Note: the PDK is modified. The flow below ran on ASAP7 with modified .lib files, in which the cells' delays, pin capacitances and power were randomly rescaled. The results are therefore not those of the original ASAP7. The other PDK files (.lef, .gds, wire RC) are unchanged.

File: src/rtl/morse_pkg.sv
// Shared Morse link constants: symbol timing, decode thresholds, digit table, FSM states.
package morse_pkg;

    // Encoder-side timing, in units
    localparam int MORSE_DOT_UNITS      = 1;
    localparam int MORSE_DASH_UNITS     = 3;
    localparam int MORSE_CHAR_GAP_UNITS = 3;
    localparam int MORSE_WORD_GAP_UNITS = 7;

    // Decoder thresholds, in units: mark >= 2 is a dash, space >= 2 ends a
    // character, space >= 5 ends a word, mark >= 5 is malformed.
    localparam int MORSE_DASH_THRESH_UNITS = 2;
    localparam int MORSE_WORD_THRESH_UNITS = 5;

    localparam int MORSE_SYMS = 5;

    // Digit patterns, MSB = first symbol, 1 = dash. Index = digit value.
    localparam logic [9:0][MORSE_SYMS-1:0] MORSE_DIGIT_PAT = {
        5'b11110,   // 9
        5'b11100,   // 8
        5'b11000,   // 7
        5'b10000,   // 6
        5'b00000,   // 5
        5'b00001,   // 4
        5'b00011,   // 3
        5'b00111,   // 2
        5'b01111,   // 1
        5'b11111    // 0
    };

    typedef enum logic [1:0] {
        IDLE  = 2'd0,
        MARK  = 2'd1,
        SPACE = 2'd2
    } morse_state_e;

endpackage

File: src/rtl/morse_digit_lookup.sv
// Combinational match of a completed 5-symbol character against the digit table.
module morse_digit_lookup
    import morse_pkg::*;
(
    input  logic [4:0] sym,
    input  logic [2:0] sym_cnt,
    output logic [3:0] digit,
    output logic       valid
);

    // Only a character of exactly five symbols can be a digit
    always_comb begin
        digit = 4'd0;
        valid = 1'b0;
        if (sym_cnt == 3'd5) begin
            for (int i = 0; i < 10; i++) begin
                if (sym == MORSE_DIGIT_PAT[i]) begin
                    digit = 4'(i);
                    valid = 1'b1;
                end
            end
        end
    end

endmodule

File: src/rtl/morse_decoder.sv
// Morse receive path: times marks/spaces on a synchronized line, decodes
// digits MSB-first into a binary word, and emits it on an inter-word gap.
module morse_decoder
    import morse_pkg::*;
#(
    parameter int UNIT_CYCLES = 4800000,
    parameter int WIDTH       = 32
) (
    input  logic             clk_i,
    input  logic             rst_i,
    input  logic             serial_i,
    output logic [WIDTH-1:0] value_o,
    output logic             valid_o,
    output logic             err_o,
    output logic             busy_o
);

    localparam int T2 = MORSE_DASH_THRESH_UNITS * UNIT_CYCLES;
    localparam int T5 = MORSE_WORD_THRESH_UNITS * UNIT_CYCLES;
    localparam int DW = $clog2(T5 + 1);
    localparam logic [DW-1:0] T2_D  = DW'(T2);
    localparam logic [DW-1:0] T5_D  = DW'(T5);
    localparam logic [DW-1:0] ONE_D = DW'(1);

    logic [1:0]       sync_q;
    logic             s;
    morse_state_e     state, state_n;
    logic [DW-1:0]    dur, dur_n, dur_inc;
    logic [4:0]       sym, sym_n;
    logic [2:0]       sym_cnt, sym_cnt_n;
    logic [WIDTH-1:0] acc, acc_n, value_n;
    logic             word_err, word_err_n, valid_n, err_n;
    logic [3:0]       digit;
    logic             digit_ok;
    logic [WIDTH+3:0] acc_ext, acc_next;

    assign s       = sync_q[1];
    assign busy_o  = (state != IDLE);
    assign dur_inc = (dur == T5_D) ? dur : dur + ONE_D;

    // acc*10 + d with four guard bits to catch overflow
    assign acc_ext  = {4'b0, acc};
    assign acc_next = (acc_ext << 3) + (acc_ext << 1) + {{WIDTH{1'b0}}, digit};

    morse_digit_lookup u_lookup (
        .sym     (sym),
        .sym_cnt (sym_cnt),
        .digit   (digit),
        .valid   (digit_ok)
    );

    // Two-flop synchronizer for the asynchronous Morse line
    always_ff @(posedge clk_i) begin
        if (rst_i) sync_q <= 2'b00;
        else       sync_q <= {sync_q[0], serial_i};
    end

    // State register
    always_ff @(posedge clk_i) begin
        if (rst_i) state <= IDLE;
        else       state <= state_n;
    end

    // Next-state, timing classification, character commit and word emit
    always_comb begin
        state_n    = state;
        dur_n      = dur_inc;
        sym_n      = sym;
        sym_cnt_n  = sym_cnt;
        acc_n      = acc;
        word_err_n = word_err;
        value_n    = value_o;
        valid_n    = 1'b0;
        err_n      = err_o;
        unique case (state)
            IDLE: begin
                dur_n = '0;
                if (s) begin
                    state_n = MARK;
                    dur_n   = ONE_D;
                end
            end
            MARK: begin
                if (!s) begin
                    // Over-long marks still shift a dash so symbol counting stays sane
                    if (dur >= T5_D) word_err_n = 1'b1;
                    sym_n = {sym[3:0], (dur >= T2_D)};
                    if (sym_cnt >= 3'd5) begin
                        word_err_n = 1'b1;
                        sym_cnt_n  = 3'd6;
                    end else begin
                        sym_cnt_n = sym_cnt + 3'd1;
                    end
                    state_n = SPACE;
                    dur_n   = ONE_D;
                end
            end
            SPACE: begin
                // Character boundary: commit exactly once, even if a mark starts now
                if (dur == T2_D) begin
                    if (digit_ok) begin
                        acc_n = acc_next[WIDTH-1:0];
                        if (|acc_next[WIDTH+3:WIDTH]) word_err_n = 1'b1;
                    end else begin
                        word_err_n = 1'b1;
                    end
                    sym_n     = '0;
                    sym_cnt_n = '0;
                end
                if (dur == T5_D) begin
                    value_n    = acc;
                    err_n      = word_err;
                    valid_n    = 1'b1;
                    acc_n      = '0;
                    word_err_n = 1'b0;
                    state_n    = s ? MARK : IDLE;
                    dur_n      = s ? ONE_D : '0;
                end else if (s) begin
                    state_n = MARK;
                    dur_n   = ONE_D;
                end
            end
            default: begin
                state_n = IDLE;
                dur_n   = '0;
            end
        endcase
    end

    // Datapath and output registers
    always_ff @(posedge clk_i) begin
        if (rst_i) begin
            dur      <= '0;
            sym      <= '0;
            sym_cnt  <= '0;
            acc      <= '0;
            word_err <= 1'b0;
            value_o  <= '0;
            valid_o  <= 1'b0;
            err_o    <= 1'b0;
        end else begin
            dur      <= dur_n;
            sym      <= sym_n;
            sym_cnt  <= sym_cnt_n;
            acc      <= acc_n;
            word_err <= word_err_n;
            value_o  <= value_n;
            valid_o  <= valid_n;
            err_o    <= err_n;
        end
    end

endmodule

File: config.mk
export PLATFORM = asap7
export DESIGN_NAME = morse_decoder
export DESIGN_NICKNAME = d
export VERILOG_FILES = /design/src/rtl/morse_pkg.sv /design/src/rtl/morse_digit_lookup.sv /design/src/rtl/morse_decoder.sv
export SDC_FILE = /design/constraint.sdc
export NUM_CORES = 1
export LEC_CHECK = 0
export BC_NLDM_LIB_FILES = /design/modified/asap7sc7p5t_AO_RVT_FF_nldm_211120.lib /design/modified/asap7sc7p5t_INVBUF_RVT_FF_nldm_220122.lib /design/modified/asap7sc7p5t_OA_RVT_FF_nldm_211120.lib /design/modified/asap7sc7p5t_SIMPLE_RVT_FF_nldm_211120.lib /design/modified/asap7sc7p5t_SEQ_RVT_FF_nldm_220123.lib
export BUFFER_PORTS_ARGS = -buffer_cell BUFx2_ASAP7_75t_R
export CAP_MARGIN = 20
export CORE_ASPECT_RATIO = 1.5
export CORE_MARGIN = 1
export CORE_UTILIZATION = 35
export CORNER = BC
export CTS_BUF_LIST = BUFx4_ASAP7_75t_R BUFx8_ASAP7_75t_R
export CTS_CLUSTER_DIAMETER = 8
export DETAILED_ROUTE_END_ITERATION = 8
export PLACE_DENSITY_LB_ADDON = 0.1
export SLEW_MARGIN = 20
export SYNTH_ARGS = -nofsm -noshare
export SYNTH_HDL_FRONTEND = slang
export SYNTH_HIERARCHICAL = 1
export SYNTH_MINIMUM_KEEP_SIZE = 0
export SYNTH_SLANG_ARGS = --single-unit
File: constraint.sdc
# times in ps, capacitances in fF
create_clock -name clk_i -period 1000 [get_ports clk_i]
set_input_delay 100 -clock clk_i [delete_from_list [all_inputs] [get_ports clk_i]]
set_output_delay 100 -clock clk_i [all_outputs]
set_load 1 [all_outputs]
File: asap7_excerpts/config.mk
# Excerpt of asap7/config.mk
# The design's config.mk overrides what is set with ?=.
export DONT_USE_CELLS          = *x1p*_ASAP7* *xp*_ASAP7*
export DONT_USE_CELLS          += SDF* ICG*
export IO_PLACER_H             ?= M4
export IO_PLACER_V             ?= M5
export MIN_ROUTING_LAYER       ?= M2
export MIN_CLK_ROUTING_LAYER   ?= M4
export MAX_ROUTING_LAYER       ?= M7
File: asap7_excerpts/tech.lef
# Excerpt of asap7/lef/asap7_tech_1x_201209.lef
LAYER M2
  TYPE ROUTING ;
  DIRECTION HORIZONTAL ;
  WIDTH 0.018 ;
  PITCH 0.045 0.036 ;
END M2
LAYER M3
  TYPE ROUTING ;
  DIRECTION VERTICAL ;
  PITCH 0.036 ;
  WIDTH 0.018 ;
END M3
LAYER M4
  TYPE ROUTING ;
  DIRECTION HORIZONTAL ;
  PITCH 0.048 ;
  WIDTH 0.024 ;
END M4
LAYER M5
  TYPE ROUTING ;
  DIRECTION VERTICAL ;
  PITCH 0.048 ;
  WIDTH 0.024 ;
END M5
LAYER M6
  TYPE ROUTING ;
  DIRECTION HORIZONTAL ;
  PITCH 0.064 ;
  WIDTH 0.032 ;
END M6
LAYER M7
  TYPE ROUTING ;
  DIRECTION VERTICAL ;
  PITCH 0.064 ;
  WIDTH 0.032 ;
  TYPE ROUTING ;
  DIRECTION VERTICAL ;
END M7
# Excerpt of asap7/lef/asap7sc7p5t_28_R_1x_220121a.lef
SITE asap7sc7p5t
  CLASS CORE ;
  SIZE 0.054 BY 0.270 ;
END asap7sc7p5t
File: asap7_excerpts/setRC.tcl
# Excerpt of asap7/setRC.tcl
# Resistance in kohm and capacitance in fF, per um of wire. Final timing uses extracted values instead.
set_layer_rc -layer M2 -resistance 4.62311E-02 -capacitance 1.84542E-01
set_layer_rc -layer M3 -resistance 3.63251E-02 -capacitance 1.53955E-01
set_layer_rc -layer M4 -resistance 2.03083E-02 -capacitance 1.89434E-01
set_layer_rc -layer M5 -resistance 1.93005E-02 -capacitance 1.71593E-01
set_layer_rc -layer M6 -resistance 1.18619E-02 -capacitance 1.76146E-01
set_layer_rc -layer M7 -resistance 1.25311E-02 -capacitance 1.47030E-01
set_wire_rc -signal -resistance 3.23151E-02 -capacitance 1.73323E-01
set_wire_rc -clock -resistance 5.13971E-02 -capacitance 1.44549E-01
File: asap7_excerpts/modified/cells.lib
/* modified .lib (not the original values) */
/* An excerpt, not the whole library; the values are the modified ones that the flow read. It holds,
   for a selection of cell families, the type with the most instances after synthesis of run 1. It
   also covers part of the worst setup path after layout of run 1. Delay tables are given for some
   arcs of that path, cut to the rows and columns near its slews and loads. Where several tables fit
   an arc's edges, the slowest sets its delay; tables that set no delay on this path are left out.
   Further tables are examples, with their first few index points only. All files have the units and
   conditions of the first. Other cells, attributes and tables are omitted. */
/* /design/modified/asap7sc7p5t_AO_RVT_FF_nldm_211120.lib (modified) */
library (asap7sc7p5t_AO_RVT_FF_nldm_211120) {
  delay_model : table_lookup;
  capacitive_load_unit (1,ff);
  leakage_power_unit : "1pW";
  time_unit : "1ps";
  voltage_unit : "1V";
  input_threshold_pct_fall : 50;
  input_threshold_pct_rise : 50;
  nom_voltage : 0.77;
  output_threshold_pct_fall : 50;
  output_threshold_pct_rise : 50;
  slew_lower_threshold_pct_fall : 10;
  slew_lower_threshold_pct_rise : 10;
  slew_upper_threshold_pct_fall : 90;
  slew_upper_threshold_pct_rise : 90;
  lu_table_template (delay_template_7x7_x1) {
    variable_1 : input_net_transition;
    variable_2 : total_output_net_capacitance;
  }
  power_lut_template (power_template_7x7_x1) {
    variable_1 : input_transition_time;
    variable_2 : total_output_net_capacitance;
  }
  cell (AO21x1_ASAP7_75t_R) {
    area : 0.08748;
    leakage_power () {
      value : 54.9501;
    }
    pin (Y) {
      direction : output;
      function : "(A1 * A2) + (B)";
      max_capacitance : 46.08;
      internal_power () {
        related_pin : "B";
        when : "(!A1 * !A2)";
        rise_power (power_template_7x7_x1) {
          index_1 ("5, 10, 20");
          index_2 ("0.72, 1.44, 2.88");
          values ( \
            "0.155704, 0.163029, 0.169381", \
            "0.148228, 0.154255, 0.16083", \
            "0.14385, 0.149314, 0.156257" \
          );
        }
      }
    }
    pin (A1) {
      direction : input;
      capacitance : 0.483606;
      rise_capacitance : 0.483606;
      fall_capacitance : 0.477046;
    }
    pin (A2) {
      direction : input;
      capacitance : 0.494655;
      rise_capacitance : 0.494655;
      fall_capacitance : 0.494521;
    }
    pin (B) {
      direction : input;
      capacitance : 0.494881;
      rise_capacitance : 0.488918;
      fall_capacitance : 0.494881;
    }
  }
  cell (AOI21x1_ASAP7_75t_R) {
    area : 0.11664;
    pin (Y) {
      direction : output;
      function : "(!A1 * !B) + (!A2 * !B)";
      max_capacitance : 23.04;
      timing () {
        related_pin : "A2";
        timing_sense : negative_unate;
        timing_type : combinational;
        cell_rise (delay_template_7x7_x1) {
          index_1 ("5, 10, 20");
          index_2 ("1.44, 2.88, 5.76");
          values ( \
            "13.9682, 19.4459, 30.2666", \
            "15.7809, 21.254, 32.0697", \
            "18.8923, 24.8091, 35.7316" \
          );
        }
      }
    }
    pin (A1) {
      direction : input;
      capacitance : 0.967036;
      rise_capacitance : 0.954158;
      fall_capacitance : 0.967036;
    }
    pin (A2) {
      direction : input;
      capacitance : 0.850021;
      rise_capacitance : 0.849295;
      fall_capacitance : 0.850021;
    }
    pin (B) {
      direction : input;
      capacitance : 0.968464;
      rise_capacitance : 0.968464;
      fall_capacitance : 0.966521;
    }
  }
}
/* /design/modified/asap7sc7p5t_INVBUF_RVT_FF_nldm_220122.lib (modified) */
library (asap7sc7p5t_INVBUF_RVT_FF_nldm_211120) {
  lu_table_template (delay_template_7x7_x1) {
    variable_1 : input_net_transition;
    variable_2 : total_output_net_capacitance;
  }
  cell (BUFx2_ASAP7_75t_R) {
    area : 0.0729;
    leakage_power () {
      value : 84.3692;
    }
    pin (Y) {
      direction : output;
      function : "A";
      max_capacitance : 92.16;
      timing () {
        related_pin : "A";
        timing_sense : positive_unate;
        timing_type : combinational;
        cell_rise (delay_template_7x7_x1) {
          index_1 ("5, 10, 20");
          index_2 ("1.44, 2.88, 5.76");
          values ( \
            "10.908, 12.8739, 16.3599", \
            "12.2188, 14.1796, 17.6677", \
            "14.5415, 16.4902, 19.9694" \
          );
        }
      }
    }
    pin (A) {
      direction : input;
      capacitance : 0.54819;
      rise_capacitance : 0.54819;
      fall_capacitance : 0.547871;
    }
  }
  cell (INVx1_ASAP7_75t_R) {
    area : 0.04374;
    leakage_power () {
      value : 44.6842;
    }
    pin (Y) {
      direction : output;
      function : "!A";
      max_capacitance : 46.08;
      timing () {
        related_pin : "A";
        timing_sense : negative_unate;
        timing_type : combinational;
        cell_fall (delay_template_7x7_x1) {
          index_1 ("5, 10, 20, 40, 80");
          index_2 ("0.72, 1.44, 2.88");
          values ( \
            "5.11598, 6.95288, 10.605", \
            "6.44237, 8.65101, 12.393", \
            "8.11113, 11.0746, 15.6512", \
            "10.1926, 14.1882, 20.3768", \
            "12.6506, 18.0122, 26.1829" \
          );
        }
      }
    }
    pin (A) {
      direction : input;
      capacitance : 0.574321;
      rise_capacitance : 0.57429;
      fall_capacitance : 0.574321;
    }
  }
}
/* /design/modified/asap7sc7p5t_OA_RVT_FF_nldm_211120.lib (modified) */
library (asap7sc7p5t_OA_RVT_FF_nldm_211120) {
  lu_table_template (delay_template_7x7_x1) {
    variable_1 : input_net_transition;
    variable_2 : total_output_net_capacitance;
  }
  cell (OA211x2_ASAP7_75t_R) {
    area : 0.11664;
    leakage_power () {
      value : 91.1921;
    }
    pin (Y) {
      direction : output;
      function : "(A1 * B * C) + (A2 * B * C)";
      max_capacitance : 92.16;
    }
    pin (A1) {
      direction : input;
      capacitance : 0.503284;
      rise_capacitance : 0.499074;
      fall_capacitance : 0.503284;
    }
    pin (A2) {
      direction : input;
      capacitance : 0.53049;
      rise_capacitance : 0.530162;
      fall_capacitance : 0.53049;
    }
    pin (B) {
      direction : input;
      capacitance : 0.406426;
      rise_capacitance : 0.406426;
      fall_capacitance : 0.400171;
    }
    pin (C) {
      direction : input;
      capacitance : 0.415953;
      rise_capacitance : 0.415953;
      fall_capacitance : 0.408402;
    }
  }
  cell (OA21x2_ASAP7_75t_R) {
    area : 0.10206;
    pin (Y) {
      direction : output;
      function : "(A1 * B) + (A2 * B)";
      max_capacitance : 92.16;
      timing () {
        related_pin : "A2";
        timing_sense : positive_unate;
        timing_type : combinational;
        cell_fall (delay_template_7x7_x1) {
          index_1 ("5, 10, 20, 40");
          index_2 ("1.44, 2.88");
          values ( \
            "19.0866, 21.8947", \
            "20.6653, 23.4157", \
            "24.0552, 26.819", \
            "29.3555, 32.2344" \
          );
        }
      }
    }
    pin (A1) {
      direction : input;
      capacitance : 0.575072;
      rise_capacitance : 0.567412;
      fall_capacitance : 0.575072;
    }
    pin (A2) {
      direction : input;
      capacitance : 0.603096;
      rise_capacitance : 0.603096;
      fall_capacitance : 0.603032;
    }
    pin (B) {
      direction : input;
      capacitance : 0.591779;
      rise_capacitance : 0.591779;
      fall_capacitance : 0.585204;
    }
  }
}
/* /design/modified/asap7sc7p5t_SIMPLE_RVT_FF_nldm_211120.lib (modified) */
library (asap7sc7p5t_SIMPLE_RVT_FF_nldm_250407) {
  lu_table_template (delay_template_7x7) {
    variable_1 : input_net_transition;
    variable_2 : total_output_net_capacitance;
  }
  power_lut_template (power_template_7x7) {
    variable_1 : input_transition_time;
    variable_2 : total_output_net_capacitance;
  }
  cell (AND2x2_ASAP7_75t_R) {
    area : 0.08748;
    cell_leakage_power : 56.6615;
    leakage_power () {
      value : 56.6615;
    }
    pin (Y) {
      direction : output;
      function : "(A * B)";
      max_capacitance : 92.16;
      timing () {
        related_pin : "A";
        timing_sense : positive_unate;
        timing_type : combinational;
        cell_fall (delay_template_7x7) {
          index_1 ("20, 40");
          index_2 ("1.44, 2.88");
          values ( \
            "29.1291, 32.4475", \
            "36.87, 40.3347" \
          );
        }
      }
    }
    pin (A) {
      direction : input;
      capacitance : 0.508974;
      rise_capacitance : 0.508974;
      fall_capacitance : 0.498812;
    }
    pin (B) {
      direction : input;
      capacitance : 0.51931;
      rise_capacitance : 0.518525;
      fall_capacitance : 0.51931;
    }
  }
  cell (FAx1_ASAP7_75t_R) {
    area : 0.20412;
    pin (CON) {
      direction : output;
      function : "(!A * !B) + (!A * !CI) + (!B * !CI)";
      max_capacitance : 46.08;
      timing () {
        related_pin : "B";
        timing_sense : negative_unate;
        timing_type : combinational;
        when : "(!A * CI)";
        cell_rise (delay_template_7x7) {
          index_1 ("40, 80, 160, 320");
          index_2 ("2.88, 5.76");
          values ( \
            "37.3611, 52.4372", \
            "48.2606, 65.3208", \
            "63.2301, 85.431", \
            "84.3355, 113.002" \
          );
        }
      }
    }
    pin (SN) {
      direction : output;
      function : "(A * B * !CI) + (A * !B * CI) + (!A * B * CI) + (!A * !B * !CI)";
      max_capacitance : 46.08;
    }
    pin (A) {
      direction : input;
      capacitance : 2.16588;
      rise_capacitance : 2.16588;
      fall_capacitance : 2.16388;
    }
    pin (B) {
      direction : input;
      capacitance : 2.3765;
      rise_capacitance : 2.37303;
      fall_capacitance : 2.3765;
    }
    pin (CI) {
      direction : input;
      capacitance : 1.75037;
      rise_capacitance : 1.74798;
      fall_capacitance : 1.75037;
    }
  }
  cell (MAJx2_ASAP7_75t_R) {
    area : 0.13122;
    cell_leakage_power : 119.145;
    leakage_power () {
      value : 119.145;
    }
    pin (Y) {
      direction : output;
      function : "(A * B) + (A * C) + (B * C)";
      max_capacitance : 92.16;
    }
    pin (A) {
      direction : input;
      capacitance : 0.699694;
      rise_capacitance : 0.699694;
      fall_capacitance : 0.69937;
    }
    pin (B) {
      direction : input;
      capacitance : 1.32574;
      rise_capacitance : 1.31403;
      fall_capacitance : 1.32574;
    }
    pin (C) {
      direction : input;
      capacitance : 1.14168;
      rise_capacitance : 1.13898;
      fall_capacitance : 1.14168;
    }
  }
  cell (NAND2x1_ASAP7_75t_R) {
    area : 0.08748;
    cell_leakage_power : 74.4833;
    leakage_power () {
      value : 74.4833;
    }
    pin (Y) {
      direction : output;
      function : "(!A) + (!B)";
      max_capacitance : 46.08;
      timing () {
        related_pin : "A";
        timing_sense : negative_unate;
        timing_type : combinational;
        cell_rise (delay_template_7x7) {
          index_1 ("5, 10");
          index_2 ("0.72, 1.44, 2.88");
          values ( \
            "7.057, 8.87905, 12.4209", \
            "8.54852, 10.3815, 13.9474" \
          );
        }
      }
    }
    pin (A) {
      direction : input;
      capacitance : 1.13293;
      rise_capacitance : 1.13293;
      fall_capacitance : 1.09758;
    }
    pin (B) {
      direction : input;
      capacitance : 1.13458;
      rise_capacitance : 1.13289;
      fall_capacitance : 1.13458;
    }
  }
  cell (NOR2x1_ASAP7_75t_R) {
    area : 0.08748;
    cell_leakage_power : 59.6348;
    leakage_power () {
      value : 59.6348;
    }
    pin (Y) {
      direction : output;
      function : "(!A * !B)";
      max_capacitance : 46.08;
      timing () {
        related_pin : "A";
        timing_sense : negative_unate;
        timing_type : combinational;
        cell_rise (delay_template_7x7) {
          index_1 ("5, 10, 20");
          index_2 ("0.72, 1.44");
          values ( \
            "5.56019, 7.10824", \
            "6.55892, 8.15638", \
            "7.8456, 9.75021" \
          );
        }
      }
    }
    pin (A) {
      direction : input;
      capacitance : 0.99139;
      rise_capacitance : 0.958003;
      fall_capacitance : 0.99139;
    }
    pin (B) {
      direction : input;
      capacitance : 1.00481;
      rise_capacitance : 1.00481;
      fall_capacitance : 1.00303;
    }
  }
  cell (OR3x1_ASAP7_75t_R) {
    area : 0.08748;
    cell_leakage_power : 53.1489;
    leakage_power () {
      value : 53.1489;
    }
    pin (Y) {
      direction : output;
      function : "(A) + (B) + (C)";
      max_capacitance : 46.08;
    }
    pin (A) {
      direction : input;
      capacitance : 0.692917;
      rise_capacitance : 0.692917;
      fall_capacitance : 0.691615;
    }
    pin (B) {
      direction : input;
      capacitance : 0.649978;
      rise_capacitance : 0.637548;
      fall_capacitance : 0.649978;
    }
    pin (C) {
      direction : input;
      capacitance : 0.685044;
      rise_capacitance : 0.671153;
      fall_capacitance : 0.685044;
    }
  }
  cell (OR4x1_ASAP7_75t_R) {
    area : 0.10206;
    pin (Y) {
      direction : output;
      function : "(A) + (B) + (C) + (D)";
      max_capacitance : 46.08;
      timing () {
        related_pin : "A";
        timing_sense : positive_unate;
        timing_type : combinational;
        cell_fall (delay_template_7x7) {
          index_1 ("5, 10, 20");
          index_2 ("0.72, 1.44");
          values ( \
            "30.8137, 34.8961", \
            "32.3037, 36.3916", \
            "36.1444, 40.2124" \
          );
        }
      }
    }
    pin (A) {
      direction : input;
      capacitance : 0.696346;
      rise_capacitance : 0.696346;
      fall_capacitance : 0.694703;
    }
    pin (B) {
      direction : input;
      capacitance : 0.650464;
      rise_capacitance : 0.638273;
      fall_capacitance : 0.650464;
    }
    pin (C) {
      direction : input;
      capacitance : 0.649074;
      rise_capacitance : 0.635646;
      fall_capacitance : 0.649074;
    }
    pin (D) {
      direction : input;
      capacitance : 0.66827;
      rise_capacitance : 0.65367;
      fall_capacitance : 0.66827;
    }
  }
  cell (XNOR2x2_ASAP7_75t_R) {
    area : 0.16038;
    cell_leakage_power : 211.48;
    leakage_power () {
      value : 211.48;
    }
    pin (Y) {
      direction : output;
      function : "(A * B) + (!A * !B)";
      max_capacitance : 92.16;
      timing () {
        related_pin : "A";
        timing_sense : non_unate;
        timing_type : combinational;
        cell_rise (delay_template_7x7) {
          index_1 ("5, 10, 20");
          index_2 ("1.44, 2.88, 5.76");
          values ( \
            "17.2103, 19.0922, 22.471", \
            "18.1693, 20.0557, 23.4311", \
            "19.8477, 21.7317, 25.1158" \
          );
        }
      }
      internal_power () {
        related_pin : "B";
        rise_power (power_template_7x7) {
          index_1 ("5, 10, 20");
          index_2 ("1.44, 2.88, 5.76");
          values ( \
            "1.65283, 1.67891, 1.70105", \
            "1.63704, 1.66156, 1.68505", \
            "1.62746, 1.65248, 1.67619" \
          );
        }
      }
    }
    pin (A) {
      direction : input;
      capacitance : 1.13635;
      rise_capacitance : 1.12962;
      fall_capacitance : 1.13635;
    }
    pin (B) {
      direction : input;
      capacitance : 1.06506;
      rise_capacitance : 1.06506;
      fall_capacitance : 0.964128;
    }
  }
}
/* /design/modified/asap7sc7p5t_SEQ_RVT_FF_nldm_220123.lib (modified) */
library (asap7sc7p5t_SEQ_RVT_FF_nldm_220123) {
  lu_table_template (delay_template_7x7) {
    variable_1 : input_net_transition;
    variable_2 : total_output_net_capacitance;
  }
  power_lut_template (passive_power_template_7x1) {
    variable_1 : input_transition_time;
  }
  cell (DFFHQNx1_ASAP7_75t_R) {
    area : 0.2916;
    leakage_power () {
      value : 116.037;
    }
    pin (QN) {
      direction : output;
      function : "IQN";
      max_capacitance : 46.08;
      timing () {
        related_pin : "CLK";
        timing_sense : non_unate;
        timing_type : rising_edge;
        cell_fall (delay_template_7x7) {
          index_1 ("5, 10, 20");
          index_2 ("1.44, 2.88");
          values ( \
            "30.0628, 34.915", \
            "31.3464, 36.1998", \
            "33.6278, 38.4761" \
          );
        }
      }
    }
    pin (CLK) {
      direction : input;
      capacitance : 0.53767;
      rise_capacitance : 0.532972;
      fall_capacitance : 0.53767;
      internal_power () {
        when : "(!D * !QN)";
        fall_power (passive_power_template_7x1) {
          index_1 ("5, 10, 20");
          values ( \
            "0.854027, 0.847134, 0.840998" \
          );
        }
      }
    }
    pin (D) {
      direction : input;
      capacitance : 0.639991;
      rise_capacitance : 0.639991;
      fall_capacitance : 0.637834;
    }
    ff (IQN,IQNN) {
      clocked_on : "CLK";
      next_state : "!D";
    }
  }
}
# results with the modified .lib
After elaboration in Yosys (flattened, before gate mapping)

Cells that the tools add are included.

Register bits after elaboration: 104
Input bits: 3

Add/subtract/negate cells: 4
$lt $le $gt $ge: 3
Equal/unequal tests: 19
Muxes and demuxes: 51
Bitwise logic cells: 1
Reduce and logical (&&, ||, !) cells: 12

Operators by type and width:

| kind                                                                                  | number |
|---|---|
| 25-bit two-way mux                                                                    | 4 |
| 32-bit two-way mux                                                                    | 3 |
| 25-bit case mux with 3 select lines                                                   | 1 |
| 35-bit by 33-bit adder with 36-bit output                                             | 1 |
| 36-bit by 4-bit adder with 36-bit output                                              | 1 |
| 25-bit by 1-bit adder with 25-bit output, second input constant                       | 1 |
| 25-bit by 24-bit equality test with 1-bit output, second input constant               | 1 |
| 25-bit equality test, second input constant                                           | 1 |
| 5-bit equality test, second input constant                                            | 5 |
| 25-bit by 24-bit greater-or-equal comparator with 1-bit output, second input constant | 1 |
| 25-bit greater-or-equal comparator, second input constant                             | 1 |
| 1-bit two-way mux                                                                     | 22 |
| 3-bit two-way mux                                                                     | 7 |
| 4-bit two-way mux                                                                     | 3 |
| 2-bit two-way mux                                                                     | 5 |
| 5-bit two-way mux                                                                     | 2 |
| 5-bit case mux with 2 select lines                                                    | 1 |
| 2-bit nonzero test                                                                    | 4 |
| 3-bit != test, second input constant                                                  | 2 |
| 2-bit case mux with 3 select lines                                                    | 1 |
| 3-bit case mux with 2 select lines                                                    | 1 |
| 3-bit AND reduction                                                                   | 2 |
| 5-bit by 1-bit equality test with 1-bit output, second input constant                 | 1 |
| 5-bit by 2-bit equality test with 1-bit output, second input constant                 | 1 |
| 17 further kinds                                                                      | 18 |

Longest topological paths before layout

Gate-level depths: netlist of run 1.

Word-level depth: 18
Gate-level depth with buffers: 18
Gate-level depth less buffers: 17

By module

Netlist of run 1, hierarchy kept.

By module, submodules not included:

| module             | times used | cells an instance | area each (um^2) | sequential area each (um^2) |
|---|---|---|---|---|
| morse_decoder      | 1          | 1062              | 124.746          | 30.326 |
| morse_digit_lookup | 1          | 27                | 2.829            | 0.000 |

Least setup slack after synthesis of run 1

No wires, ideal clock.

Kind: reg-to-reg
Start: register sym_cnt[0]
End: register word_err
Library setup time: 6.9 ps
Arrival time: 549.5 ps
Data required time: 993.1 ps
Path slack: 443.6 ps
Stages on the path, launching flop included: 17
Buffers on the path: 0
Path through: DFFHQNx1 INVx1 AND3x2 AND4x2 INVx1 FAx1 FAx1 INVx1 OA211x2 AOI21x1 AO221x1 AOI211x1 OR4x1 AND2x2 OA211x2 OR4x1 OA21x2

Longest elaborated chain between the ends: 6
Elaborated cells on any way between the ends: 15
Classes of those cells: add/sub: 1; order compare: 1; eq/ne: 3; mux: 8; reduce/logical: 2

RTL lines:

| item                                     | RTL line                 | text |
|---|---|---|
| start, declared                          | morse_decoder.sv:30      | `logic [2:0] sym_cnt, sym_cnt_n;` |
| start signal, assigned                   | morse_decoder.sv:144     | `sym_cnt <= sym_cnt_n;` |
| 3-bit equality test                      | morse_digit_lookup.sv:15 | `if (sym_cnt == 3'd5) begin` |
| 4-bit two-way mux                        | morse_digit_lookup.sv:15 |  |
| net digit[3]                             | morse_decoder.sv:33      | `logic [3:0] digit;` |
| 36-bit by 4-bit adder with 36-bit output | morse_decoder.sv:43      | `assign acc_next = (acc_ext << 3) + (acc_ext << 1) + {{WIDTH{1'b0}}, digit};` |
| 4-bit OR reduction                       | morse_decoder.sv:103     | `if (\|acc_next[WIDTH+3:WIDTH]) word_err_n = 1'b1;` |
| 4-bit != test (no line)                  | n/a                      |  |
| 5-bit AND reduction (no line)            | n/a                      |  |
| end signal, assigned                     | morse_decoder.sv:146     | `word_err <= word_err_n;` |
| end, declared                            | morse_decoder.sv:32      | `logic word_err, word_err_n, valid_n, err_n;` |

The timed path passes the listed nets, and every way through them passes these cells. The select of a mux whose other input is x is not followed.
A chain may end at the register's enable or synchronous reset.

Final worst setup path of run 1

Same ends and word-level chain as after synthesis.

The excerpt's cells in the synthesized netlist of run 1

Cells by type:

| cell type        | number | total area (um^2) |
|---|---|---|
| INVx1            | 108    | 4.724 |
| DFFHQNx1         | 104    | 30.326 |
| AO21x1           | 86     | 7.523 |
| AND2x2           | 73     | 6.386 |
| BUFx2            | 68     | 4.957 |
| OR3x1            | 63     | 5.511 |
| NAND2x1          | 62     | 5.424 |
| XNOR2x2          | 53     | 8.500 |
| OA211x2          | 52     | 6.065 |
| NOR2x1           | 50     | 4.374 |
| OA21x2           | 43     | 4.389 |
| AOI21x1          | 19     | 2.216 |
| MAJx2            | 14     | 1.837 |
| OR4x1            | 9      | 0.919 |
| FAx1             | 4      | 0.816 |
| other types (29) | 281    | 33.607 |
| all cells        | 1089   | 127.575 |

Slew, load and delay along the final worst setup path of run 1

With extracted wires. A load is pins plus wire; the timer also models wire resistance, so a delay can differ from the table's value at that load.

Kind: reg-to-reg
Clock arrival at the launching flip-flop: 37.5 ps

Arc by arc:

| cell type | pins    | edges      | wire delay to the input (ps) | input transition (ps) | fanout | load capacitance (fF) | cell delay (ps) |
|---|---|---|---|---|---|---|---|
| DFFHQNx1  | CLK->QN | rise->fall | 0.0                          | 13.9                  | 4      | 2.52                  | 35.8 |
| INVx1     | A->Y    | fall->rise | 0.1                          | 19.6                  | 4      | 3.17                  | 18.1 |
| AND3x2    | A->Y    | rise->rise | 0.2                          | 25.2                  | 5      | 3.64                  | 42.8 |
| AND4x2    | C->Y    | rise->rise | 0.5                          | 25.6                  | 1      | 0.65                  | 39.9 |
| INVx1     | A->Y    | rise->fall | 0.0                          | 14.5                  | 1      | 1.93                  | 11.0 |
| FAx1      | CI->SN  | fall->fall | 0.2                          | 14.5                  | 4      | 4.46                  | 76.0 |
| FAx1      | B->CON  | fall->rise | 0.2                          | 91.6                  | 3      | 3.46                  | 53.9 |
| INVx1     | A->Y    | rise->fall | 0.2                          | 69.4                  | 2      | 1.12                  | 14.8 |
| AO21x1    | A1->Y   | fall->fall | 0.1                          | 19.9                  | 1      | 0.92                  | 28.4 |
| AOI21x1   | A2->Y   | fall->rise | 0.1                          | 13.6                  | 3      | 2.41                  | 20.6 |
| AO221x1   | A1->Y   | rise->rise | 0.2                          | 30.9                  | 4      | 2.70                  | 49.4 |
| AOI211x1  | A2->Y   | rise->fall | 0.3                          | 31.7                  | 2      | 2.43                  | 39.1 |
| OR4x1     | B->Y    | fall->fall | 0.5                          | 51.2                  | 2      | 2.13                  | 53.4 |
| AND2x2    | A->Y    | fall->fall | 0.2                          | 26.0                  | 2      | 1.87                  | 32.4 |
| OA211x2   | A1->Y   | fall->fall | 0.1                          | 12.9                  | 1      | 0.91                  | 25.9 |
| OR4x1     | A->Y    | fall->fall | 0.1                          | 11.0                  | 1      | 0.87                  | 33.5 |
| OA21x2    | A2->Y   | fall->fall | 0.1                          | 15.0                  | 1      | 0.71                  | 20.9 |

Arrival time: 636.7 ps
Data required time: 1035.8 ps
Path slack: 399.1 ps

# results with the modified .lib
==> impl_metrics.yaml, run 1 <==
run_status:
  status: "completed"
logic_synthesis:
  yosysSeqAreaShare: 0.238
  synth_fa_ha_area_frac: 0.0208
  synth.area.top_cells: "DFFHQNx1 (24%), XNOR2x2 (6.7%), AO21x1 (5.9%), AND2x2 (5.0%), OA211x2 (4.8%)"
  synthXorXnorAreaFrac: 0.106
  synth.net_count: 1096
  ys_seq_elements: 104
  syn-mean-instance-area_um2: 0.117
  syn_inst: 1089
  synth_comb_area_leader: "simple AND/OR/NAND/NOR gates"
  synthArstFlopShare: 0
  yosys.area_share.simple: 0.290
  synth_area_um2: 128
  yosys_warnings: 33
  synth-main-ff-cell: "DFFHQNx1"
  synth-compound-area-share: 0.269
  yosysMostFrequentCell: "INVx1"
  synthTopCellsByCount: "INVx1 (108), DFFHQNx1 (104), AO21x1 (86), AND2x2 (73), BUFx2 (68)"
  synth.top_cell.area_share: 0.238
  synth_top_cell_by_area: "DFFHQNx1"
  ys_types: 44
floorplan:
  row_count: 86
  floorplan.initialDensity: 0.353
  die_h_um: 25.4
  die_area_um2: 446
  die_w_um: 17.6
  core_um2: 361
  ios: 38
detailed_routing:
  wire_per_inst_um: 2.50
  routed_wl_um: 3120
  drtAntennaViolNets: 0
  dr.pass1.iters: 4
  drt-m2-wl_um: 1210
  drc: 0
  wl_m3_um: 1760
  drtIter0Drc: 188
  num_vias: 9418
  top_layer_used: "M5"
  vias_per_cell: 7.54
  route.m4.wl_um: 111
global_route:
  grt_overflow: 0
  groute.usage.overall: 0.0841
  grt_pass1_wl_um: 4690
  grt_pass1_vias: 8722
  grt_max_degree: 46
timing:
  period_needed_ps: 601
  postLayoutSetupSlackWorst_ps: 399
  fmax_ghz: 1.66
  final_hold_viol_count: 0
  finalSetupViolations: 0
  setup_tns_ps: 0
  slew_viol_final: 0
  slew_headroom: 0.413
  skew_ps: 3.27
  worst_pin_slew_ps: 188
  rsz0062_at_grt: "false"
  finalCritPeriodShare: 0.601
cts:
  clock_latency_ps: 39
  cts_max_path_buffers: 2
  root_buffer: "BUFx8"
  postCtsHoldBufs: 0
  cts_tree: "done"
  clock-sinks: 104
  cts_max_level: 3
  cts_made_buffers: 9
  postCtsSetupBuffers: 0
  cts_resized: 0
  clkTransAtPathRegs_ps: 14
pwr:
  clkPwrFrac: 0.392
  seqPwrFrac: 0.586
  vdd_ir_drop_max_mv: 1.02
  p_total_mw: 0.315
  powerDensity_nw_per_um2: 2370
  p_comb_frac: 0.021
  sw_frac_of_total: 0.218
  p_switching_mw: 0.0687
  power.internal_mw: 0.246
  power_leakage_nw: 82.7
critical_path:
  timing.rr.start: "sym_cnt[0]"
  worstPathRequired_ps: 1036
  arrival_ps: 637
  endpoint_kind: "flop"
  cp-start-kind: "flop"
  crit_type: "flop to flop"
  startpoint: "sym_cnt[0]"
  crit_path_max_fanout: 5
worst_hold_path:
  worstHoldStart: "sync_q[0]"
  hp-class: "flop to flop"
placement:
  gp_congestion: 0.563
  pre_cts_slack_ps: 402
  dp_cells: 1233
  hpwlAfterDp_um: 2300
  io_buffers: 37
flow_run:
  maxCapViolations: 0
finish:
  drive_gt1_frac: 0.353
  nets: 1079
  fin_cells: 1249
  diodes: 0
  areaGrowthSynthToFinish_pct: 4.22
layout make-up:
cell class | count | area (um^2)
flip-flops and latches | 104 | 30.3
inverters | 109 | 4.78
multi-input cells | 807 | 87.4
clock inverters | 7 | 0.671
well taps | 172 | 5.02
fillers | 1876 | 228
repair buffers | 41 | 3.16
clock buffers | 9 | 1.57
sequential cells by signal (all words and copies together) (netlist names), 2 cells and up:
signal and count:
sync_q 2, dur 25, sym 5, acc 32, value_o 32, sym_cnt 3, state 2
per-stage QoR:
stage	instance area, um^2	hold slack, ps	utilization
6_report	133	26.8	0.368
5_1_grt	133	28.1	0.368
4_1_cts	133	26.9	0.368
3_3_place_gp	130	26.9	0.361
3_5_place_dp	131	26.7	0.362
2_1_floorplan	128	26.5	-
final timing paths:
path | endpoint | slack (ps) | cells after the start
hold / removal | sync_q[1] | 27 | 1
setup / recovery | word_err | 399 | 16
hold reg to reg | sync_q[1] | 27 | 1
setup reg to reg | word_err | 399 | 16
routing by layer:
metal  GRT usage  vias up
M5        0.0163        0
M3         0.198      272
M6             0        0
M7             0        -
M1             -     3737
M2         0.174     5376
M4        0.0128       33
layout by cell type (no fill, tap or decap), types with 3 or more instances in the layout:
master    instances
INVx1           108
DFFHQNx1        104
AO21x1           86
AND2x2           73
AND3x1           63
OR3x1            63
NAND2x1          62
XNOR2x2          53
OA211x2          52
NOR2x1           50
OA21x2           43
OR2x2            39
BUFx2            37
XOR2x2           30
OAI21x1          27
AND4x1           25
AOI21x1          19
AO22x1           19
MAJx2            14
AO32x1           10
OR4x1             9
OAI22x1           9
BUFx8             9
AO221x1           8
AOI22x1           7
NOR3x1            6
OR5x1             5
OA22x2            5
AOI211x1          5
FAx1              4
OA31x2            3
AOI221x1          3
INVx2             3
worst max-delay path, cell delays in order (launching register included):
cell,delay [ps]
DFFHQNx1,36
INVx1,18
AND3x2,43
AND4x2,40
INVx1,11
FAx1,76
FAx1,54
INVx1,15
AO21x1,28
AOI21x1,21
AO221x1,49
AOI211x1,39
OR4x1,53
AND2x2,32
OA211x2,26
OR4x1,33
OA21x2,21
power by group through the flow:
stage | clock network (mW) | logic, mW | registers [mW]
floorplan | 0 | 0.00619 | 0.191
global placement | 0 | 0.00663 | 0.191
detailed placement | 0 | 0.00683 | 0.191
CTS | 0.126 | 0.00685 | 0.185
global route | 0.130 | 0.00718 | 0.184
finish | 0.123 | 0.00676 | 0.184
cell families after synthesis:
family / after synthesis
AOI/OAI and AO/OA: 300
buffers and inverters: 178
and+or+nand+nor: 405
xor gates and xnor gates: 84
DFF: 104
adders and majority gates: 18
No activity file was read; power rests on OpenSTA's default activity.
==> run 2, diff against run 1 <==
==> constraint.sdc (replaced) <==
# times in ps, capacitances in fF
create_clock -name clk_i -period 580 [get_ports clk_i]
set_input_delay 58 -clock clk_i [delete_from_list [all_inputs] [get_ports clk_i]]
set_output_delay 58 -clock clk_i [all_outputs]
set_load 1 [all_outputs]
# results with the modified .lib
==> run 2 against run 1 <==
Against the previous run: non-clock buffer count is 5 higher; global-route usage hardly changed; first-iteration DRC count is 11% higher; sequential cell count stayed put; sequential power is 73% higher; fmax is 8.7% higher; clock power is 73% higher; hold slack hardly changed; worst setup slack worse by 370 ps; count of clock-buffer cells in the layout stayed put; final area is 0.29% higher.
==> impl_metrics.yaml, run 2 (same netlist as run 1, synthesis figures left out) <==
global_route:
  groute.usage.overall: 0.0845
  grt_pass1_vias: 8587
  grt_max_degree: 45
  grt_pass1_wl_um: 4710
  grt_overflow: 0
timing:
  setup_tns_ps: 0
  final_hold_viol_count: 0
  rsz0062_at_grt: "false"
  skew_ps: 3.79
  slew_headroom: 0.471
  finalSetupViolations: 0
  period_needed_ps: 553
  fmax_ghz: 1.81
  postLayoutSetupSlackWorst_ps: 27.3
  slew_viol_final: 0
  worst_pin_slew_ps: 169
  finalCritPeriodShare: 0.953
cts:
  cts_resized: 0
  cts_max_level: 3
  cts_made_buffers: 9
  cts_tree: "done"
  clkTransAtPathRegs_ps: 14
  clock_latency_ps: 39
  clock-sinks: 104
  cts_max_path_buffers: 2
  root_buffer: "BUFx8"
finish:
  multi_input_area_um2: 87.4
  layout_common_cells: "INVx1 (108), DFFHQNx1 (104), AO21x1 (86)"
  layout_commonest_cell: "INVx1"
  fin_cells: 1254
  top_regs: "acc x32, value_o x32, dur x25"
  areaGrowthSynthToFinish_pct: 4.51
  nets: 1084
  diodes: 0
  fill_cells: 1830
  seq_area_um2: 30.3
  final_area_um2: 133
  drive_gt1_frac: 0.356
floorplan:
  core_um2: 361
  die_h_um: 25.4
  die_area_um2: 446
  ios: 38
  die_w_um: 17.6
  floorplan.initialDensity: 0.353
  row_count: 86
critical_path:
  crit_path_frequent_cell: "INVx1"
  rrSetupSlack_ps: 27
  cp-start-kind: "flop"
  worstPathRequired_ps: 616
  critPathCapture: "word_err"
  crit_path_max_fanout: 5
  cp_cell_sequence: "INVx1 -> AND3x2 -> AND4x2 -> INVx1 -> FAx1 -> BUFx3 -> FAx1 -> INVx1 -> OA211x2 -> AOI21x1 -> AO221x1 -> AOI211x1 -> OR4x1 -> AND2x2 -> OA211x2 -> OR4x1 -> OA21x2"
  crit_slowest_cell: "OR4x1"
  arrival_ps: 589
  r2r_end: "word_err"
  crit_cells: 17
  timing.rr.start: "sym_cnt[0]"
  endpoint_kind: "flop"
  cp_top_family: "simple AND/OR/NAND/NOR gates"
  timing.critical_path.buf_inv: 4
  startpoint: "sym_cnt[0]"
  worst-r2r-cell-count: 17
  cpPeakStageDelay_ps: 52
  crit_type: "flop to flop"
detailed_routing:
  num_vias: 9411
  vias_per_cell: 7.50
  dr.pass1.iters: 4
  drtAntennaViolNets: 0
  routed_wl_um: 3130
  wire_per_inst_um: 2.50
  drtIter0Drc: 209
  drc: 0
run_status:
  status: "completed"
placement:
  hpwlAfterDp_um: 2300
  gp_congestion: 0.571
  dp_cells: 1237
  io_buffers: 37
  pre_cts_slack_ps: 9.24
  placed_area_um2: 131
pwr:
  p_total_mw: 0.542
  power_leakage_nw: 83.1
  vdd_ir_drop_max_mv: 1.61
  powerDensity_nw_per_um2: 4070
worst_hold_path:
  hp-class: "flop to flop"
flow_run:
  maxCapViolations: 0
-- run 2: cell types whose count changed in the layout (fill, tap and decap cells not counted), sizes merged --
cell,before,now
BUF,50,55
-- run 2: layout make-up --
class | instances | area share
clock buffers | 9 | 0.0118
clock inverters | 7 | 0.00503
repair buffers | 46 | 0.0266
inverters | 109 | 0.0359
well taps | 172 | 0.0376
flip-flops and latches | 104 | 0.227
multi-input cells | 807 | 0.656
-- run 2: how the worst min path moves through the flow --
stage	start	endpoint	cells after the start
floorplan	sync_q[0]	sync_q[1]	1
global placement	sync_q[0]	sync_q[1]	1
detailed placement	sync_q[0]	sync_q[1]	1
CTS	sync_q[0]	sync_q[1]	1
global route	sync_q[0]	sync_q[1]	1
finish	sync_q[0]	sync_q[1]	1
-- run 2: where the power goes --
| group | internal, mW | switching [mW] | leakage (nW) | total, mW |
|---|---|---|---|---|
| combinational | 0.00427 | 0.00724 | 67.9 | 0.0116 |
| clock | 0.103 | 0.110 | 2.04 | 0.213 |
| sequential | 0.317 | 0.00106 | 13.2 | 0.318 |
-- run 2: per-layer routing --
layer | up-vias | GRT usage | wire length [um]
M2 | 5318 | 0.175 | 1200
M3 | 310 | 0.198 | 1770
M4 | 36 | 0.0111 | 118
M5 | 0 | 0.0187 | 48
M7 | - | 0 | 0
M1 | 3747 | - | -
M6 | 0 | 0 | 0
-- run 2: metrics by stage --
| step | hold WS, ps | utilization |
|---|---|---|
| global placement | 27.0 | 0.362 |
| finish | 26.8 | 0.369 |
| CTS | 26.9 | 0.369 |
| floorplan | 26.5 | - |
| global route | 27.7 | 0.369 |
| detailed placement | 26.6 | 0.363 |
-- run 2: repair_timing --
| action | CTS | global route |
|---|---|---|
| hold buffers | 0 | 0 |
| setup endpoints to repair | 0 | 2 |
| endpoints found under the hold margin | 0 | 0 |
| setup buffers | 0 | 1 |
==> run 3, diff against run 2 <==
==> constraint.sdc (replaced) <==
# times in ps, capacitances in fF
create_clock -name clk_i -period 490 [get_ports clk_i]
set_input_delay 49 -clock clk_i [delete_from_list [all_inputs] [get_ports clk_i]]
set_output_delay 49 -clock clk_i [all_outputs]
set_load 1 [all_outputs]
# results with the modified .lib
==> run 3 against run 2 <==
Against the previous run: clock skew rose by 0.71 ps; fmax grew 15%; first-iteration DRC count shrank 10%; combinational power up 22%; global-route usage about the same; non-clock buffer count rose by 36; power rose by 18%; die area is the same; hold slack barely moved; wire length about the same; critical path type unchanged; highest routed layer unchanged.
==> impl_metrics.yaml, run 3 (same netlist as run 1, synthesis figures left out) <==
timing:
  period_needed_ps: 479
  finalCritPeriodShare: 0.977
  worst_pin_slew_ps: 169
  fmax_ghz: 2.09
  slew_headroom: 0.470
  slew_viol_final: 0
  final_hold_viol_count: 0
  setup_tns_ps: 0
  finalSetupViolations: 0
  rsz0062_at_grt: "true"
  whs_ps: 26.8
  skew_ps: 4.49
global_route:
  grt_pass1_vias: 8782
  grt_pass1_wl_um: 4740
  grt_max_degree: 64
  grt_overflow: 0
  groute.usage.overall: 0.0848
pwr:
  sw_frac_of_total: 0.216
  power_leakage_nw: 88.4
  vdd_ir_drop_max_mv: 2.29
  p_comb_frac: 0.022
  seqPwrFrac: 0.588
  clkPwrFrac: 0.390
  powerDensity_nw_per_um2: 4670
  p_switching_mw: 0.138
  power.internal_mw: 0.502
floorplan:
  die_h_um: 25.4
  row_count: 86
  floorplan.initialDensity: 0.353
  die_w_um: 17.6
  die_area_um2: 446
  ios: 38
  core_um2: 361
placement:
  io_buffers: 37
  gp_congestion: 0.572
  hpwlAfterDp_um: 2300
finish:
  drive_gt1_frac: 0.382
  nets: 1120
  diodes: 0
  top_regs: "acc x32, value_o x32, dur x25"
  areaGrowthSynthToFinish_pct: 7.37
  layout_common_cells: "INVx1 (104), DFFHQNx1 (104), AO21x1 (85)"
detailed_routing:
  dr.pass1.iters: 3
  routed_wl_um: 3130
  num_vias: 9494
  drtIter0Drc: 188
  wire_per_inst_um: 2.43
  drc: 0
  drtAntennaViolNets: 0
  vias_per_cell: 7.36
critical_path:
  cp_cell_sequence: "INVx2 -> INVx2 -> AND3x4 -> AND4x2 -> INVx2 -> FAx1 -> BUFx3 -> FAx1 -> BUFx3 -> MAJx2 -> OA211x2 -> AO221x1 -> AOI211x1 -> OR4x1 -> AND2x2 -> OA211x2 -> OR4x1 -> OA21x2"
  worstPathRequired_ps: 525
  crit_type: "flop to flop"
  cpPeakStageDelay_ps: 50
  crit_path_max_fanout: 3
  timing.critical_path.buf_inv: 5
  crit_slowest_cell: "OR4x1"
  arrival_ps: 513
  rrSetupSlack_ps: 11
  crit_path_frequent_cell: "INVx2"
  endpoint_kind: "flop"
  cp_top_family: "simple AND/OR/NAND/NOR gates"
  cp-start-kind: "flop"
cts:
  cts_max_level: 3
  clock-sinks: 104
  clock_latency_ps: 40
  clkTransAtPathRegs_ps: 14
  postCtsHoldBufs: 0
  cts_tree: "done"
  root_buffer: "BUFx8"
  cts_made_buffers: 9
  cts_max_path_buffers: 2
worst_hold_path:
  hp-class: "flop to flop"
flow_run:
  maxCapViolations: 0
run_status:
  status: "completed"
## run 3: path summary, 6_finish.rpt
kind	endpoint	cells past startpoint	from
setup / recovery	word_err	18	sym_cnt[1]
setup reg to reg	word_err	18	sym_cnt[1]
hold reg to reg	sync_q[1]	1	sync_q[0]
hold / removal	sync_q[1]	1	sync_q[0]
## run 3: power by group through the flow
stage | sequential (mW) | clock, mW | combinational [mW]
after floorplan | 0.389 | 0 | 0.0126
after global placement | 0.389 | 0 | 0.0140
after detailed placement | 0.389 | 0 | 0.0144
after CTS | 0.377 | 0.255 | 0.0144
after global routing | 0.376 | 0.263 | 0.0150
final | 0.376 | 0.250 | 0.0141
## run 3: routing by layer
layer	share of wire	track usage	routed length (um)
M4	0.032	0.0129	101
M5	0.013	0.0162	41
M7	0	0	0
M2	0.38	0.174	1200
M6	0	0	0
M3	0.57	0.200	1790
## run 3: worst reg2reg max path: stages (launching register included)
cell	delay (ps)
DFFHQNx1	34
INVx2	8
INVx2	6
AND3x4	28
AND4x2	38
INVx2	8
FAx1	36
BUFx3	16
FAx1	19
BUFx3	16
MAJx2	19
OA211x2	22
AO221x1	36
AOI211x1	28
OR4x1	50
AND2x2	31
OA211x2	26
OR4x1	32
OA21x2	20
## run 3: cell type report
class | count | area (um^2)
clock buffers | 9 | 1.57
clock inverters | 7 | 0.860
fillers | 1922 | 224
inverters | 109 | 4.84
multi-input cells | 807 | 87.6
flip-flops and latches | 104 | 30.3
well taps | 172 | 5.02
repair buffers | 82 | 6.75
## run 3: what timing repair did
action                                  4_1_cts  5_1_grt
setup buffers                                 1        4
gates resized for setup                       0        2
endpoints found under the setup margin        3        3
pin swaps                                     1        0
## run 3: metrics by stage
stage          power [mW]  instance area [um^2]  instances  setup WS (ps)  utilization
6_report            0.640                   137       1290           11.3        0.379
5_1_grt             0.654                   137       1290          -6.90        0.379
4_1_cts             0.647                   137       1286          0.984        0.378
3_5_place_dp        0.404                   134       1269          -14.6        0.371
3_3_place_gp        0.403                   134       1267          -8.90        0.370
2_1_floorplan       0.402                   128       1089          -39.8            -
